**config.mk**
```make
export PLATFORM = asap7
export DESIGN_NAME = ra_stack
export DESIGN_NICKNAME = d
export VERILOG_FILES = /design/src/rtl/ra_stack.sv
export SDC_FILE = /design/constraint.sdc
export NUM_CORES = 1
export LEC_CHECK = 0
export ABC_AREA = 1
export BUFFER_PORTS_ARGS = -buffer_cell BUFx2_ASAP7_75t_R
export CAP_MARGIN = 20
export CORE_MARGIN = 1
export CORE_UTILIZATION = 55
export CORNER = WC
export CTS_CLUSTER_SIZE = 20
export DETAILED_ROUTE_END_ITERATION = 10
export PLACE_DENSITY = 0.83
export SYNTH_ARGS = -nofsm -noshare
export SYNTH_HDL_FRONTEND = slang
export SYNTH_SLANG_ARGS = --single-unit
```
**constraint.sdc**
```tcl
# times in ps, capacitances in fF
create_clock -name clk -period 520 [get_ports clk]
set_input_delay 104 -clock clk [delete_from_list [all_inputs] [get_ports clk]]
set_output_delay 104 -clock clk [all_outputs]
set_load 1 [all_outputs]
```
**src/rtl/ra_stack.sv**
```systemverilog
`default_nettype none
// ============================================================================
// Module   : ra_stack
// Purpose  : Return-address stack; early JR $31 target guess plus EX-stage check
// Revision : 1.0 - initial release
// ============================================================================
module ra_stack #(
   parameter int DEPTH = 8,
   parameter int PTR_W = 3
) (
   input  logic             clk,
   input  logic             reset,
   input  logic [31:0]      instr,
   input  logic             instr_valid,
   input  logic             flush,
   input  logic [31:0]      link_addr,
   input  logic             resolve_valid,
   input  logic [31:0]      resolve_target,
   output logic             pred_valid,
   output logic [31:0]      pred_target,
   output logic             mispredict,
   output logic [PTR_W:0]   depth
);

   localparam logic [PTR_W:0]   c_full    = DEPTH[PTR_W:0];
   localparam logic [PTR_W:0]   c_cnt_one = 1;
   localparam logic [PTR_W-1:0] c_ptr_one = 1;

   logic [31:0]      r_mem [DEPTH];
   logic [PTR_W-1:0] r_tp;
   logic [PTR_W:0]   r_cnt;
   logic             r_pend_valid;
   logic [31:0]      r_pend_target;
   logic             r_mispredict;

   logic             w_qual;
   logic             w_push;
   logic             w_pop;
   logic [PTR_W-1:0] w_top_idx;

   // Masked compares keep every instruction bit in the decode expression.
   assign w_qual    = instr_valid & ~flush;
   assign w_push    = w_qual & (((instr & 32'hFC00_0000) == 32'h0C00_0000) |
                                ((instr & 32'hFC00_003F) == 32'h0000_0009));
   assign w_pop     = w_qual & ((instr & 32'hFFE0_003F) == 32'h03E0_0008);
   assign w_top_idx = r_tp - c_ptr_one;

   always_comb begin
      pred_valid  = 1'b0;
      pred_target = 32'h0;
      if (w_pop && (r_cnt != '0)) begin
         pred_valid  = 1'b1;
         pred_target = r_mem[w_top_idx];
      end
   end

   // Storage is not reset; entries beyond cnt are never read.
   always_ff @(posedge clk) begin
      if (!reset && w_push) begin
         r_mem[r_tp] <= link_addr;
      end
   end

   always_ff @(posedge clk) begin
      if (reset) begin
         r_tp          <= '0;
         r_cnt         <= '0;
         r_pend_valid  <= 1'b0;
         r_pend_target <= 32'h0;
         r_mispredict  <= 1'b0;
      end else begin
         r_mispredict <= 1'b0;
         if (w_push) begin
            r_tp <= r_tp + c_ptr_one;
            if (r_cnt != c_full) begin
               r_cnt <= r_cnt + c_cnt_one;
            end
         end else if (pred_valid) begin
            r_tp  <= w_top_idx;
            r_cnt <= r_cnt - c_cnt_one;
         end
         // Resolve sees the old pending entry; a same-cycle pop then replaces it.
         if (resolve_valid) begin
            r_mispredict <= ~r_pend_valid | (r_pend_target != resolve_target);
            r_pend_valid <= 1'b0;
         end
         if (w_pop) begin
            r_pend_valid  <= pred_valid;
            r_pend_target <= pred_target;
         end
      end
   end

   assign mispredict = r_mispredict;
   assign depth      = r_cnt;

endmodule
`default_nettype wire

```
**asap7_excerpts/config.mk**
```make
# From asap7/config.mk (excerpt)
# The design's config.mk overrides what is set with ?=.
export DONT_USE_CELLS          = *x1p*_ASAP7* *xp*_ASAP7*
export DONT_USE_CELLS          += SDF* ICG*
export IO_PLACER_H             ?= M4
export IO_PLACER_V             ?= M5
export PLACE_DENSITY ?= 0.60
export MIN_ROUTING_LAYER       ?= M2
export MIN_CLK_ROUTING_LAYER   ?= M4
export MAX_ROUTING_LAYER       ?= M7
```
**asap7_excerpts/tech.lef**
```lef
# From asap7/lef/asap7_tech_1x_201209.lef (excerpt)
LAYER M1
  TYPE ROUTING ;
  DIRECTION VERTICAL ;
  PITCH 0.036 ;
  WIDTH 0.018 ;
END M1
LAYER M2
  TYPE ROUTING ;
  DIRECTION HORIZONTAL ;
  WIDTH 0.018 ;
  PITCH 0.045 0.036 ;
END M2
LAYER M3
  TYPE ROUTING ;
  DIRECTION VERTICAL ;
  PITCH 0.036 ;
  WIDTH 0.018 ;
END M3
LAYER M4
  TYPE ROUTING ;
  DIRECTION HORIZONTAL ;
  PITCH 0.048 ;
  WIDTH 0.024 ;
END M4
LAYER M5
  TYPE ROUTING ;
  DIRECTION VERTICAL ;
  PITCH 0.048 ;
  WIDTH 0.024 ;
END M5
LAYER M6
  TYPE ROUTING ;
  DIRECTION HORIZONTAL ;
  PITCH 0.064 ;
  WIDTH 0.032 ;
END M6
LAYER M7
  TYPE ROUTING ;
  DIRECTION VERTICAL ;
  PITCH 0.064 ;
  WIDTH 0.032 ;
  TYPE ROUTING ;
  DIRECTION VERTICAL ;
END M7
# From asap7/lef/asap7sc7p5t_28_R_1x_220121a.lef (excerpt)
SITE asap7sc7p5t
  CLASS CORE ;
  SIZE 0.054 BY 0.270 ;
END asap7sc7p5t
```
**asap7_excerpts/setRC.tcl**
```tcl
# From asap7/setRC.tcl (excerpt)
# kohm/um and fF/um, for estimates until the routed wires are extracted.
set_layer_rc -layer M2 -resistance 4.62311E-02 -capacitance 1.84542E-01
set_layer_rc -layer M3 -resistance 3.63251E-02 -capacitance 1.53955E-01
set_layer_rc -layer M4 -resistance 2.03083E-02 -capacitance 1.89434E-01
set_layer_rc -layer M5 -resistance 1.93005E-02 -capacitance 1.71593E-01
set_layer_rc -layer M6 -resistance 1.18619E-02 -capacitance 1.76146E-01
set_layer_rc -layer M7 -resistance 1.25311E-02 -capacitance 1.47030E-01
set_wire_rc -signal -resistance 3.23151E-02 -capacitance 1.73323E-01
set_wire_rc -clock -resistance 5.13971E-02 -capacitance 1.44549E-01
```
**asap7_excerpts/cells.lib**
```liberty
/* An excerpt, not the whole library; the values are those that the flow read. Cells: for some kinds
   of gate, the type with the most total area after synthesis of the first run. It also covers part
   of the worst setup path after layout of the first run. Delay tables are given for some arcs of
   that path. The other tables are samples, cut to their first index points. Units and nominal
   conditions, the same in each file, are given once. Everything else is left out. */
/* asap7/lib/NLDM/asap7sc7p5t_INVBUF_RVT_SS_nldm_220122.lib.gz */
library (asap7sc7p5t_INVBUF_RVT_SS_nldm_211120) {
  delay_model : table_lookup;
  capacitive_load_unit (1,ff);
  leakage_power_unit : "1pW";
  time_unit : "1ps";
  voltage_unit : "1V";
  nom_temperature : 100;
  nom_voltage : 0.63;
  operating_conditions (PVT_0P63V_100C) {
    process : 1;
    temperature : 100;
    voltage : 0.63;
  }
  lu_table_template (delay_template_7x7_x1) {
    variable_1 : input_net_transition;
    variable_2 : total_output_net_capacitance;
  }
  cell (BUFx6f_ASAP7_75t_R) {
    area : 0.1458;
    pin (Y) {
      direction : output;
      function : "A";
      timing () {
        related_pin : "A";
        timing_sense : positive_unate;
        timing_type : combinational;
        cell_fall (delay_template_7x7_x1) {
          index_1 ("5, 10, 20, 40, 80, 160, 320");
          index_2 ("2.88, 5.76, 11.52, 23.04, 46.08, 92.16, 184.32");
          values ( \
            "23.4347, 26.8166, 32.4494, 42.4492, 61.4884, 99.0754, 174.014", \
            "25.3251, 28.6431, 34.2268, 44.2316, 63.2571, 100.827, 175.808", \
            "28.8082, 32.1925, 37.8381, 47.8333, 66.8814, 104.484, 179.415", \
            "35.6888, 39.0962, 44.7122, 54.6717, 73.7153, 111.175, 186.126", \
            "45.8207, 49.4843, 55.4354, 65.6246, 84.6795, 122.125, 197.015", \
            "59.1864, 63.2342, 69.599, 80.1976, 99.4632, 136.81, 211.456", \
            "76.2117, 80.7925, 87.8708, 99.0524, 118.571, 156.154, 230.7" \
          );
        }
      }
    }
    pin (A) {
      direction : input;
      capacitance : 1.11924;
    }
  }
  cell (INVx5_ASAP7_75t_R) {
    area : 0.10206;
    pin (Y) {
      direction : output;
      function : "!A";
      timing () {
        related_pin : "A";
        timing_sense : negative_unate;
        timing_type : combinational;
        cell_rise (delay_template_7x7_x1) {
          index_1 ("5, 10, 20, 40, 80, 160, 320");
          index_2 ("2.88, 5.76, 11.52, 23.04, 46.08, 92.16, 184.32");
          values ( \
            "8.48617, 12.2822, 19.7657, 34.6214, 64.2937, 123.597, 242.201", \
            "10.3228, 14.1509, 21.6725, 36.5562, 66.137, 125.466, 244.05", \
            "13.4587, 17.7258, 25.2157, 40.1894, 69.843, 129.059, 247.529", \
            "17.801, 23.7823, 32.7771, 47.6376, 77.2827, 136.325, 254.729", \
            "23.2695, 31.507, 44.2359, 62.6353, 92.5833, 151.571, 269.8", \
            "30.2474, 41.8198, 59.3454, 85.1496, 122.297, 182.295, 300.25", \
            "38.8536, 54.6634, 78.8893, 114.797, 166.314, 241.941, 361.648" \
          );
        }
      }
    }
    pin (A) {
      direction : input;
      capacitance : 2.69779;
    }
  }
}
/* asap7/lib/NLDM/asap7sc7p5t_OA_RVT_SS_nldm_211120.lib.gz */
library (asap7sc7p5t_OA_RVT_SS_nldm_211120) {
  cell (OA21x2_ASAP7_75t_R) {
    area : 0.10206;
    leakage_power () {
      value : 2495.68;
    }
    pin (Y) {
      direction : output;
      function : "(A1 * B) + (A2 * B)";
    }
    pin (A1) {
      direction : input;
      capacitance : 0.513005;
    }
    pin (A2) {
      direction : input;
      capacitance : 0.542924;
    }
    pin (B) {
      direction : input;
      capacitance : 0.531608;
    }
  }
}
/* asap7/lib/NLDM/asap7sc7p5t_SEQ_RVT_SS_nldm_220123.lib */
library (asap7sc7p5t_SEQ_RVT_SS_nldm_220123) {
  lu_table_template (delay_template_7x7) {
    variable_1 : input_net_transition;
    variable_2 : total_output_net_capacitance;
  }
  power_lut_template (passive_power_template_7x1) {
    variable_1 : input_transition_time;
  }
  cell (DFFHQNx1_ASAP7_75t_R) {
    area : 0.2916;
    leakage_power () {
      value : 3148.24;
    }
    pin (QN) {
      direction : output;
      function : "IQN";
      timing () {
        related_pin : "CLK";
        timing_sense : non_unate;
        timing_type : rising_edge;
        cell_fall (delay_template_7x7) {
          index_1 ("5, 10, 20, 40, 80, 160, 320");
          index_2 ("0.72, 1.44, 2.88, 5.76, 11.52, 23.04, 46.08");
          values ( \
            "68.9433, 77.2515, 90.3294, 109.369, 140.568, 197.644, 309.42", \
            "70.7562, 79.0601, 92.1511, 111.196, 142.39, 199.458, 311.233", \
            "74.375, 82.6789, 95.7604, 114.813, 145.952, 203.077, 314.854", \
            "81.2066, 89.5065, 102.591, 121.647, 152.842, 209.916, 321.694", \
            "91.8459, 100.137, 113.216, 132.27, 163.476, 220.554, 332.333", \
            "106.723, 115.02, 128.135, 147.19, 178.431, 235.508, 347.295", \
            "127.73, 135.986, 149.019, 168.13, 199.333, 256.593, 368.331" \
          );
        }
      }
    }
    pin (CLK) {
      direction : input;
      capacitance : 0.446638;
      internal_power () {
        when : "(!D * !QN)";
        fall_power (passive_power_template_7x1) {
          index_1 ("5, 10");
          values ( \
            "0.451302, 0.449199" \
          );
        }
      }
    }
    pin (D) {
      direction : input;
      capacitance : 0.524726;
    }
    ff (IQN,IQNN) {
      clocked_on : "CLK";
      next_state : "!D";
    }
  }
}
/* asap7/lib/NLDM/asap7sc7p5t_SIMPLE_RVT_SS_nldm_211120.lib.gz */
library (asap7sc7p5t_SIMPLE_RVT_SS_nldm_211120) {
  cell (NAND2x1_ASAP7_75t_R) {
    area : 0.08748;
    leakage_power () {
      value : 1019.9;
    }
    pin (Y) {
      direction : output;
      function : "(!A) + (!B)";
    }
    pin (A) {
      direction : input;
      capacitance : 0.924899;
    }
    pin (B) {
      direction : input;
      capacitance : 0.924444;
    }
  }
  cell (NOR2x1_ASAP7_75t_R) {
    area : 0.08748;
    leakage_power () {
      value : 1352.53;
    }
    pin (Y) {
      direction : output;
      function : "(!A * !B)";
    }
    pin (A) {
      direction : input;
      capacitance : 0.940205;
    }
    pin (B) {
      direction : input;
      capacitance : 0.955654;
    }
  }
}
```
## Use of the excerpt's cells after synthesis of the first run

Instances and area:

| cell | number | area of all instances (sq um) |
|---|---|---|
| DFFHQNx1 | 297 | 86.605 |
| OA21x2 | 218 | 22.249 |
| NOR2x1 | 162 | 14.172 |
| NAND2x1 | 153 | 13.384 |
| BUFx6f | 4 | 0.583 |
| other types (30) | 861 | 82.887 |
| total | 1,695 | 219.881 |

## Cell delays on the worst setup path of the routed design of the first run

Extracted parasitics: loads include the wires, and delays are computed at the effective capacitance, not at the whole load.

| launch | value |
|---|---|
| path type | register to output |
| launch clock arrival | 139.8 ps |

Arc by arc:

| cell | timing arc | edges | input wire delay (ps) | slew at the input (ps) | load capacitance (fF) | cell delay (ps) | arrival at the output (ps) |
|---|---|---|---|---|---|---|---|
| DFFHQNx1 | CLK to QN | rise to fall | 0.0 | 23.3 | 2.92 | 97.0 | 236.7 |
| BUFx6f | A to Y | fall to fall | 0.4 | 55.8 | 4.46 | 41.3 | 278.5 |
| INVx2 | A to Y | fall to rise | 0.6 | 17.1 | 2.87 | 18.2 | 297.2 |
| NOR2x2 | A to Y | rise to fall | 0.2 | 24.8 | 6.64 | 31.4 | 328.8 |
| INVx5 | A to Y | fall to rise | 1.5 | 44.2 | 15.06 | 36.9 | 367.2 |
| BUFx12f | A to Y | rise to rise | 3.9 | 56.3 | 7.70 | 37.7 | 408.8 |
| NOR2x1 | B to Y | rise to fall | 1.6 | 18.8 | 1.08 | 16.9 | 427.3 |
| AOI211x1 | B to Y | fall to rise | 0.1 | 26.3 | 1.53 | 32.0 | 459.4 |
| OAI21x1 | A1 to Y | rise to fall | 0.2 | 47.7 | 2.53 | 28.9 | 488.6 |
| NAND2x1 | B to Y | fall to rise | 0.5 | 34.9 | 1.21 | 25.6 | 514.7 |
| INVx1 | A to Y | rise to fall | 0.1 | 32.4 | 1.18 | 19.3 | 534.1 |
| BUFx3 | A to Y | fall to fall | 0.2 | 20.1 | 1.68 | 30.6 | 564.9 |

| at the end point | value |
|---|---|
| data arrival time | 565.1 ps |
| required time | 416.0 ps |
| setup slack | -149.1 ps |

==> run metrics, run 1 <==
P_int=just under 800 uW; Largest stage delay, worst path=~97 ps; Crit. End Element=output pin; WP data arrival=approximately 570 ps; worst hold-check path type=primary input to register; CTS max path bufs=3; Post-synth ARST share=0%; CTS Root Cell=BUFx4; Worst-Skew Late Latency=approximately 140 ps; CP Launch Type=register; IO Pins=approximately 140; area grow syn2layout=16.2%; ANT cells=0; Power per Cell Area=3920 nW/um^2; GRT Overall Usage=around 13%; logic gate share of total power=under 10%; std cell rows=73; Slowest cell on crit path=DFFHQNx1; Reg power frac=between 50% and 60%; maximum VDD drop=between 1.5 and 2 mV; Final Hold Vio Count=0; clk slew on worst S/H paths=23 ps; CTS tree=done; Least-Margin Pin Slew=between 200 and 250 ps; cell area after synthesis=~220 um^2; remaining antenna violation count=0; crit-path max FO=8; initial drt markers=between 300 and 400; Netlist cell types=35; synthesized area per cell=between 0.1 and 0.15 um^2; unrepaired setup endpoints after global routing=true; critical setup path kind=register to output pin; initial core utilization=56.0%; gr busiest metal=M2; GR Layer Usage M2=28.8%; max cap viols=0; cell leakage power=3990 nW; CP Buf/Inv Count=6; Seq cells post-synth=297; status=complete, but fails checks; total CTS buffers=37; ys flop type=DFFHQNx1; most frequent cells in the layout=296 x DFFHQNx1, 223 x BUFx2, 218 x OA21x2, 157 x NOR2x1, 153 x NAND2x1; Vias/cell=between 7 and 8; worst path cell trace=BUFx6f > INVx2 > NOR2x2 > INVx5 > BUFx12f > NOR2x1 > AOI211x1 > OAI21x1 > NAND2x1 > INVx1 > BUFx3; M3 Use GR=a little over a quarter; Fmax=between 1000 and 1500 MHz; Die Wd=roughly 22 um; detailed placer's ending HPWL=between 3000 and 4000 um; Placer Congestion=~0.56; cell family with most CP delay=buffers and inverters; Final nets=~2.0k; Sinks on Clock Net=297; Net Count, Synth=between 1.5k and 2k; vias after detailed routing=16.5k; final total power=1.00 mW; switching share of power=between 20% and 30%; most common cell after layout, fill and taps aside=DFFHQNx1; Worst Skew=between 10 and 15 ps; synthesized netlist cell count=1695; Syn. warnings=1; final WL=a little over 5000 um; largest net degree at the start of global routing=38; Clock power frac=40.2%; core area=between 300 and 400 um^2; register area share after synthesis=approximately 39%; H-Tree Level Count=2; vias in the first global route=approximately 15k; first-pass GRT wire length=~7800 um; Final setup viols=61; GRT overflow=0; M4 usage=between 3 and 4%; Max Slew Vio Count=0; # DRC=0; # port buffers=around 120; final setup margin=-149 ps; hold_ws=between 10 and 15 ps; data required time of the critical path=between 400 and 500 ps; Pre-Repair DR Iteration Count=6; Final period util=129%; Die ar.=slightly below 500 um^2; fin crit period=between 600 and 700 ps; Slew Limit Headroom=30.7%; failing checks=negative setup slack; share of cells above drive strength 1=35.0%; wire per inst=around 2.5 um; die height=~22 um; Sw Pwr=between 200 and 250 uW
## registers in the layout (all words and copies together), names as in the netlist
| register | cells |
|---|---|
| r_mem | 256 |
| r_pend_target | 32 |
| r_pend_valid | 1 |
| depth | 4 |
| r_tp | 3 |
| mispredict | 1 |
## final cells by class
type / instances / area (um^2)
Sequential cell: 297 / 86.6
Clock buffer: 59 / 8.15
Timing Repair inverter: 1 / 0.0875
Fill cell: 1799 / 137
Tap cell: 146 / 4.26
Timing Repair Buffer: 333 / 33.4
Multi-Input combinational cell: 1098 / 115
Inverter: 165 / 7.55
## per-layer routing
layer,wire (um),vias up
M6,0,0
M7,0,-
M1,-,6201
M5,94,0
M4,725,103
M3,2580,1202
M2,1780,8944
## worst paths after layout
kind | slack (ps) | end | from | cells after the start
setup / recovery | -149 | pred_target[12] | r_tp[1] | 11
hold / removal | 13 | r_mem[4][31] | link_addr[31] | 2
setup reg to reg | -16 | r_mem[5][21] | r_tp[1] | 7
hold reg to reg | 96 | r_mem[7][5] | r_mem[7][5] | 2
## timing repair
| action | in CTS | in global routing |
|---|---|---|
| endpoints found under the hold margin | 0 | 57 |
| hold buffers | 0 | 32 |
| pin swaps | 23 | 34 |
| setup buffers | 30 | 17 |
| gates resized for setup | 102 | 30 |
| setup endpoints to repair | 65 | 84 |
| cloned | 10 | 3 |
## cell usage after synthesis (4+ instances only)
cell      count  share of area (%)
AND2x2       16               0.64
AND3x1       99                3.9
AND4x1        5               0.23
AO21x1       67                2.7
AO22x1       24                1.4
AOI211x1     10               0.80
AOI21x1      51                2.7
AOI22x1       7               0.46
BUFx2        97                3.2
BUFx3        28                1.1
BUFx4f        4               0.21
BUFx6f        4               0.27
DFFHQNx1    297                 39
INVx1       162                3.2
NAND2x1     153                6.1
NAND2x2       4               0.27
NAND3x1       4               0.29
NOR2x1      162                6.4
NOR2x2        5               0.33
OA21x2      218                 10
OAI21x1     103                5.5
OAI22x1     101                6.7
OR2x2        10               0.40
OR4x1        35                1.6
XNOR2x2       5               0.36
XOR2x2        6               0.44
## power groups by stage
stage	Combinational (mW)	Sequential, mW	Clock, mW
floorplan	0.0317	0.562	0
global placement	0.0475	0.562	0
detailed placement	0.0480	0.563	0
CTS	0.0502	0.545	0.402
global route	0.0566	0.545	0.422
finish	0.0541	0.545	0.403
## through the flow
step	cells	setup TNS (ps)	utilization, %	setup slack (ps)	instance area (um^2)
after global routing	2099	-5274	65.1	-167	256
after floorplan	1695	0	-	0.356	220
after global placement	1949	-403	59.8	-17.7	235
after CTS	2048	-4164	63.7	-139	250
after detailed placement	1949	-746	59.8	-18.5	235
final	2099	-4779	65.1	-149	256
## logic make-up after synthesis
family	Yosys count	synth area share, %
simple gates	500	20.7
compound gates	586	30.7
buf+inv	300	8.35
flops	297	39.4
fa+ha+maj	1	0.0928
xor+xnor	11	0.802
Power figures use the tool's default switching activity.
==> run 2, diff against run 1 <==
--- a/config.mk
+++ b/config.mk
@@ -9,11 +9,11 @@
 export BUFFER_PORTS_ARGS = -buffer_cell BUFx2_ASAP7_75t_R
 export CAP_MARGIN = 20
 export CORE_MARGIN = 1
-export CORE_UTILIZATION = 55
+export CORE_UTILIZATION = 61
 export CORNER = WC
 export CTS_CLUSTER_SIZE = 20
 export DETAILED_ROUTE_END_ITERATION = 10
-export PLACE_DENSITY = 0.83
+export PLACE_DENSITY = 0.87
 export SYNTH_ARGS = -nofsm -noshare
 export SYNTH_HDL_FRONTEND = slang
 export SYNTH_SLANG_ARGS = --single-unit
==> constraint.sdc (replaced) <==
# times in ps, capacitances in fF
create_clock -name clk -period 700 [get_ports clk]
set_input_delay 140 -clock clk [delete_from_list [all_inputs] [get_ports clk]]
set_output_delay 140 -clock clk [all_outputs]
set_load 1 [all_outputs]
==> run 2 against run 1 <==
Net effect: worst setup slack better by 140 ps; largest cell class unchanged; the run still ends with negative setup slack unresolved; sequential cell count stayed put; clock skew is 0.43 ps higher; cell area is 4.4% lower; non-clock buffer count is 124 lower; final cell count is 5.8% lower; sequential power is 26% lower; combinational power is 31% lower.
==> run metrics, run 2 (synthesis gave the netlist of run 1 again) <==
CP Launch Type=register; pre-CTS setup slack=56.8 ps (+75.4 ps); Least-Margin Pin Slew=249 ps (+26.8 ps); WL M2=1630 um (-8.2%); worst reg2reg path startpoint=r_tp[2]; final setup margin=-14.1 ps (+135 ps); CTS tree=done; final WL=5020 um (-3.1%); max cap viols=0 (unchanged); Slew Limit Headroom=22.3% (-8.4 points); Post-CTS Hold Buffers=0 (unchanged); critical setup path kind=register to output pin; Final setup viols=19 (-69%); failing checks=negative setup slack; wire per inst=2.54 um (+2.9%); Power per Cell Area=3140 nW/um^2 (-20%); area grow syn2layout=11.1%; vias in the first global route=14.6k (-1.6%); std cell rows=70 (-4.1%); WHS Endpoint=mispredict; final core occ=68.2% (+3.1 points); data required time of the critical path=560 ps (+144 ps); Die Wd=21.0 um (-4.6%); core area=358 um^2 (-8.8%); initial drt markers=236 (-25%); M3 wire len=2480 um (-3.8%); remaining antenna violation count=0 (unchanged); maximum VDD drop=1.26 mV (-29%); Worst-Skew Late Latency=142 ps (+3 ps); # port buffers=123 (unchanged); most common cell after layout, fill and taps aside=DFFHQNx1; Placer Congestion=0.582 (+3.1%); HP Start=resolve_valid; share of cells above drive strength 1=30.6% (-4.3 points); GRT overflow=0 (unchanged); Die ar.=440 um^2 (-9.0%); fin crit period=between 700 and 800 ps; largest net degree at the start of global routing=66 (+74%); Worst Skew=11.9 ps (+0.425 ps); CTS max path bufs=3 (unchanged); FF-to-FF path depth=7 (unchanged); CP Buf/Inv Count=4 (-2); Max Slew Vio Count=0 (unchanged); clk slew on worst S/H paths=24 ps (about the same); unrepaired setup endpoints after global routing=true; die height=21.0 um (-4.6%); IO Pins=139 (unchanged); hold path depth=3 (+1); WP data arrival=574 ps (+9 ps); Vias/cell=8.02 (+2.3%); CTS Root Cell=BUFx4; Fmax=around 1400 MHz; worst path cell trace=BUFx6f > NOR2x2 > BUFx16f > AO22x1 > NOR2x1 > OAI21x1 > NAND2x1 > INVx1 > BUFx2; H-Tree Level Count=2 (unchanged); cell family with most CP delay=buffers and inverters; crit-path max FO=55 (+47); Pre-Repair DR Iteration Count=4 (-2); most frequent cells in the layout=294 x DFFHQNx1, 218 x OA21x2, 159 x NOR2x1, 155 x INVx1, 153 x NAND2x1; final total power=767 uW (-23%); vias after detailed routing=15.9k (-3.6%); # DRC=0 (unchanged); R2R Path End=r_mem[6][7]; WL M4=782 um (+7.9%); total CTS buffers=37 (unchanged); Largest stage delay, worst path=117 ps (+20 ps); detailed placer's ending HPWL=3040 um (-9.1%); reg-to-reg slack, setup=54 ps (+70 ps); Sinks on Clock Net=297 (unchanged); status=complete, but fails checks; cell leakage power=3660 nW (-8.4%); FILL cells=1624 (-9.7%); largest register by flop count=r_mem; first-pass GRT wire length=7610 um (-3.0%); Slowest cell on crit path=DFFHQNx2; Final Hold Vio Count=0 (unchanged); Crit. End Element=output pin; ANT cells=0 (unchanged); worst hold-check path type=primary input to register; initial core utilization=61.4% (+5.4 points); Final nets=1913 (-6.0%); GRT Overall Usage=13.5% (+0.96 points); max reg flops=256 (unchanged); Final period util=102%
## run 2: final cells by class
class	instances	area (um^2)	share of cell area, %
clock buffer	65	9.11	3.73
clock inverter	1	0.0729	0.0298
inverter	165	7.54	3.09
multi-input combinational	1098	115	47.1
sequential	297	86.6	35.5
tap	140	4.08	1.67
timing repair buffer	209	21.4	8.75
timing repair inverter	3	0.248	0.101
## run 2: power by group
group | internal [mW] | leakage (nW) | switching [mW]
clock | 0.185 | 163 | 0.140
sequential | 0.401 | 960 | 0.00273
combinational | 0.0150 | 2530 | 0.0200
total | 0.601 | 3660 | 0.162
## run 2: worst max-delay path by stage
stage,startpoint,to,slack [ps],cells past startpoint
global route,r_tp[0],pred_target[17],-33,10
detailed placement,r_tp[0],pred_target[8],57,8
CTS,r_tp[1],pred_target[10],-4,10
global placement,r_tp[0],pred_target[8],62,8
floorplan,instr[3],pred_target[10],98,10
finish,r_tp[1],pred_target[16],-14,9
## run 2: per-stage QoR
| stage | instance area [um^2] | TNS, ps | std cells | hold slack [ps] |
|---|---|---|---|---|
| after floorplan | 220 | 0 | 1695 | 92.7 |
| after global placement | 227 | 0 | 1871 | 94.7 |
| after detailed placement | 227 | 0 | 1871 | 94.7 |
| after CTS | 241 | -10.8 | 1965 | 32.3 |
| after global routing | 244 | -661 | 1978 | 27.5 |
| final | 244 | -85.9 | 1978 | 37.7 |
## run 2: worst min-delay path: stages
cell,delay [ps]
BUFx2,26
NAND2x1,19
AOI21x1,14
## run 2: repair_timing
action                     CTS  global route
setup endpoints to repair   32            32
resized for setup           57            48
cloned                       5             4
pin swaps                    9            10
setup buffers               23             9
## run 2: metal layers
| metal | part of all wire, % | GRT usage (%) |
|---|---|---|
| M2 | 33 | 30.5 |
| M3 | 49 | 28.6 |
| M4 | 16 | 4.08 |
| M5 | 2.4 | 2.29 |
| M6 | 0 | 0 |
| M7 | 0.020 | 0 |
==> run 3, diff against run 2 <==
--- a/config.mk
+++ b/config.mk
@@ -6,8 +6,10 @@
 export NUM_CORES = 1
 export LEC_CHECK = 0
 export ABC_AREA = 1
+export ABC_CLOCK_PERIOD_IN_PS = 700
 export BUFFER_PORTS_ARGS = -buffer_cell BUFx2_ASAP7_75t_R
 export CAP_MARGIN = 20
+export CORE_ASPECT_RATIO = 2
 export CORE_MARGIN = 1
 export CORE_UTILIZATION = 61
 export CORNER = WC
==> run 3 against run 2 <==
Net effect: sequential power hardly changed; worst hold slack better by 17 ps; critical path depth is 1 higher; register-to-register slack worse by 4 ps; clock skew is 1.6 ps higher; critical endpoint is now pred_target[20]; highest routed layer is now M5; sequential share of layout area hardly changed; non-clock buffer count is 22 higher; the run still ends with negative setup slack unresolved; largest cell class unchanged; combinational power hardly changed; total power is 6.3% lower; global-route usage is 0.21 points higher; critical path type unchanged; final cell count is 2.1% higher.
==> run metrics, run 3 (synthesis gave the netlist of run 1 again) <==
largest register by flop count=r_mem; Post-Route Setup TNS=-26.4 ps (+59.5 ps); IO Pins=139 (unchanged); clk slew on worst S/H paths=23 ps (about the same); cell leakage power=3630 nW (-0.66%); worst reg2reg path startpoint=r_tp[1]; area post-placement=230 um^2 (+1.1%); crit path from=r_tp[1]; wire per inst=2.58 um (+1.9%); final WL=5220 um (+4.0%); # DRC=0 (unchanged); Least-Margin Pin Slew=244 ps (-4.75 ps); area of the multi-input gates=115 um^2 (unchanged); fin crit period=708 ps (-5.96 ps); CTS max path bufs=3 (unchanged); unrepaired setup endpoints after global routing=true; # port buffers=123 (unchanged); FF+latch area=86.6 um^2 (about the same); post-route cell area=244 um^2 (about the same); final total power=719 uW (-6.3%); H-Tree Level Count=1 (-1); Max Slew Vio Count=0 (unchanged); Clock power frac=38.4% (-3.9 points); initial drt markers=333 (+41%); Die Wd=15.4 um (-26%); FILL cells=1717 (+5.7%); R2R Path End=r_mem[3][15]; max reg flops=256 (unchanged); P_int=560 uW (-6.9%); crit path to=pred_target[20]; logic gate share of total power=5.2% (+0.3 points); GRT Overall Usage=13.7% (+0.21 points); first-pass GRT wire length=7890 um (+3.8%); reg-to-reg slack, setup=50 ps (-4 ps); share of cells above drive strength 1=30.2% (-0.44 points); Worst Skew=13.5 ps (+1.63 ps); WL M2=1590 um (-2.6%); Die ar.=445 um^2 (+1.0%); final setup margin=-8.12 ps (+5.96 ps); CTS Root Cell=BUFx8; Fmax=1410 MHz (+0.84%); Sinks on Clock Net=297 (unchanged); most frequent cells in the layout=295 x DFFHQNx1, 218 x OA21x2, 165 x BUFx2, 159 x NOR2x1, 153 x NAND2x1; switching share of power=21.6% (+0.47 points); Slew Limit Headroom=23.8% (+1.5 points); WL M4=596 um (-24%); ANT cells=0 (unchanged); std cell rows=99 (+41%); Final Hold Vio Count=0 (unchanged); core area=358 um^2 (about the same); Placer Congestion=0.579 (-0.45%); total CTS buffers=18 (-51%); critical setup path kind=register to output pin; CP Launch Type=register; worst hold-check path type=primary input to register; area grow syn2layout=11.0% (about the same); Power per Cell Area=2950 nW/um^2 (-6.2%); WP data arrival=568 ps (-6 ps); Vias/cell=7.89 (-1.6%); CTS tree=done; GRT overflow=0 (unchanged); remaining antenna violation count=0 (unchanged); Final period util=101% (-0.85 points); status=complete, but fails checks; crit-path max FO=13 (-76%); failing checks=negative setup slack; Final setup viols=6 (-13); detailed placer's ending HPWL=3350 um (+10%); Pre-Repair DR Iteration Count=4 (unchanged); Crit. End Element=output pin; die height=28.8 um (+37%); Reg power frac=56.4% (+3.6 points); largest net degree at the start of global routing=66 (unchanged); Sw Pwr=156 uW (-4.2%); Final nets=1917 (+0.21%); Worst-Skew Late Latency=125 ps (-17 ps); vias after detailed routing=15.9k (+0.44%); initial core utilization=61.4% (about the same); max cap viols=0 (unchanged); FF-to-FF path depth=9 (+2); data required time of the critical path=560 ps (about the same); vias in the first global route=14.7k (+0.92%); M3 wire len=2880 um (+16%); most common cell after layout, fill and taps aside=DFFHQNx1; maximum VDD drop=1.59 mV (+26%); Post-CTS Hold Buffers=0 (unchanged)
==> run 3: changes by cell type in the layout (fill, tap and decap cells not counted), sizes merged <==
cell	previous run	this run
BUF	274	258
==> run 3: repair_timing <==
action                                  CTS  global route
setup buffers                            20            21
endpoints found under the setup margin   32            32
gates resized for setup                  50            51
pin swaps                                 4             7
cloned                                    6             3
==> run 3: per-stage QoR <==
| stage | hold slack, ps | setup slack [ps] | util, % | std cells |
|---|---|---|---|---|
| CTS | 53.0 | 1.93 | 67.1 | 1996 |
| detailed placement | 95.3 | 46.2 | 64.2 | 1943 |
| floorplan | 92.7 | 98.2 | - | 1695 |
| global placement | 94.6 | 55.0 | 64.2 | 1943 |
| global route | 50.4 | -22.7 | 68.2 | 2020 |
| finish | 55.0 | -8.12 | 68.2 | 2020 |
==> run 3: metal layers <==
layer,GRT usage (%),share of wire (%),vias up
M7,0,0,-
M6,0,0,0
M5,3.15,2.9,0
M4,2.10,11,113
M3,32.7,55,1148
M2,27.7,30,8720
M1,-,-,5952
==> run 3: how the worst min path moves through the flow <==
| stage | start | slack [ps] | depth (start not counted) | to |
|---|---|---|---|---|
| floorplan | r_mem[5][30] | 93 | 2 | r_mem[5][30] |
| global placement | r_mem[7][29] | 95 | 2 | r_mem[7][29] |
| detailed placement | r_mem[7][31] | 95 | 2 | r_mem[7][31] |
| CTS | link_addr[14] | 53 | 2 | r_mem[3][14] |
| global route | link_addr[1] | 50 | 2 | r_mem[4][1] |
| finish | link_addr[10] | 55 | 2 | r_mem[4][10] |
==> run 3: final cells by class <==
class                   count  share of cell area, %
multi-input cells        1098                   47.2
flip-flops and latches    297                   35.5
repair buffers            231                   9.15
inverters                 165                   3.11
clock buffers              27                   2.57
well taps                 198                   2.37
repair inverters            4                  0.137
==> run 3: power groups by stage <==
stage               registers [mW]  logic, mW  clock network (mW)
floorplan                    0.418     0.0240                   0
global placement             0.418     0.0353                   0
detailed placement           0.418     0.0357                   0
CTS                          0.406     0.0366               0.275
global route                 0.405     0.0389               0.287
finish                       0.405     0.0374               0.276
==> run 3: worst max-delay path, cell delays in order, from the launching register on <==
cell and delay, ps:
DFFHQNx2 117, BUFx3 46, NOR2x2 27, INVx6 31, BUFx12f 42, OAI22x1 22
AOI211x1 24, OAI21x1 46, NAND2x1 27, INVx1 20, BUFx3 27
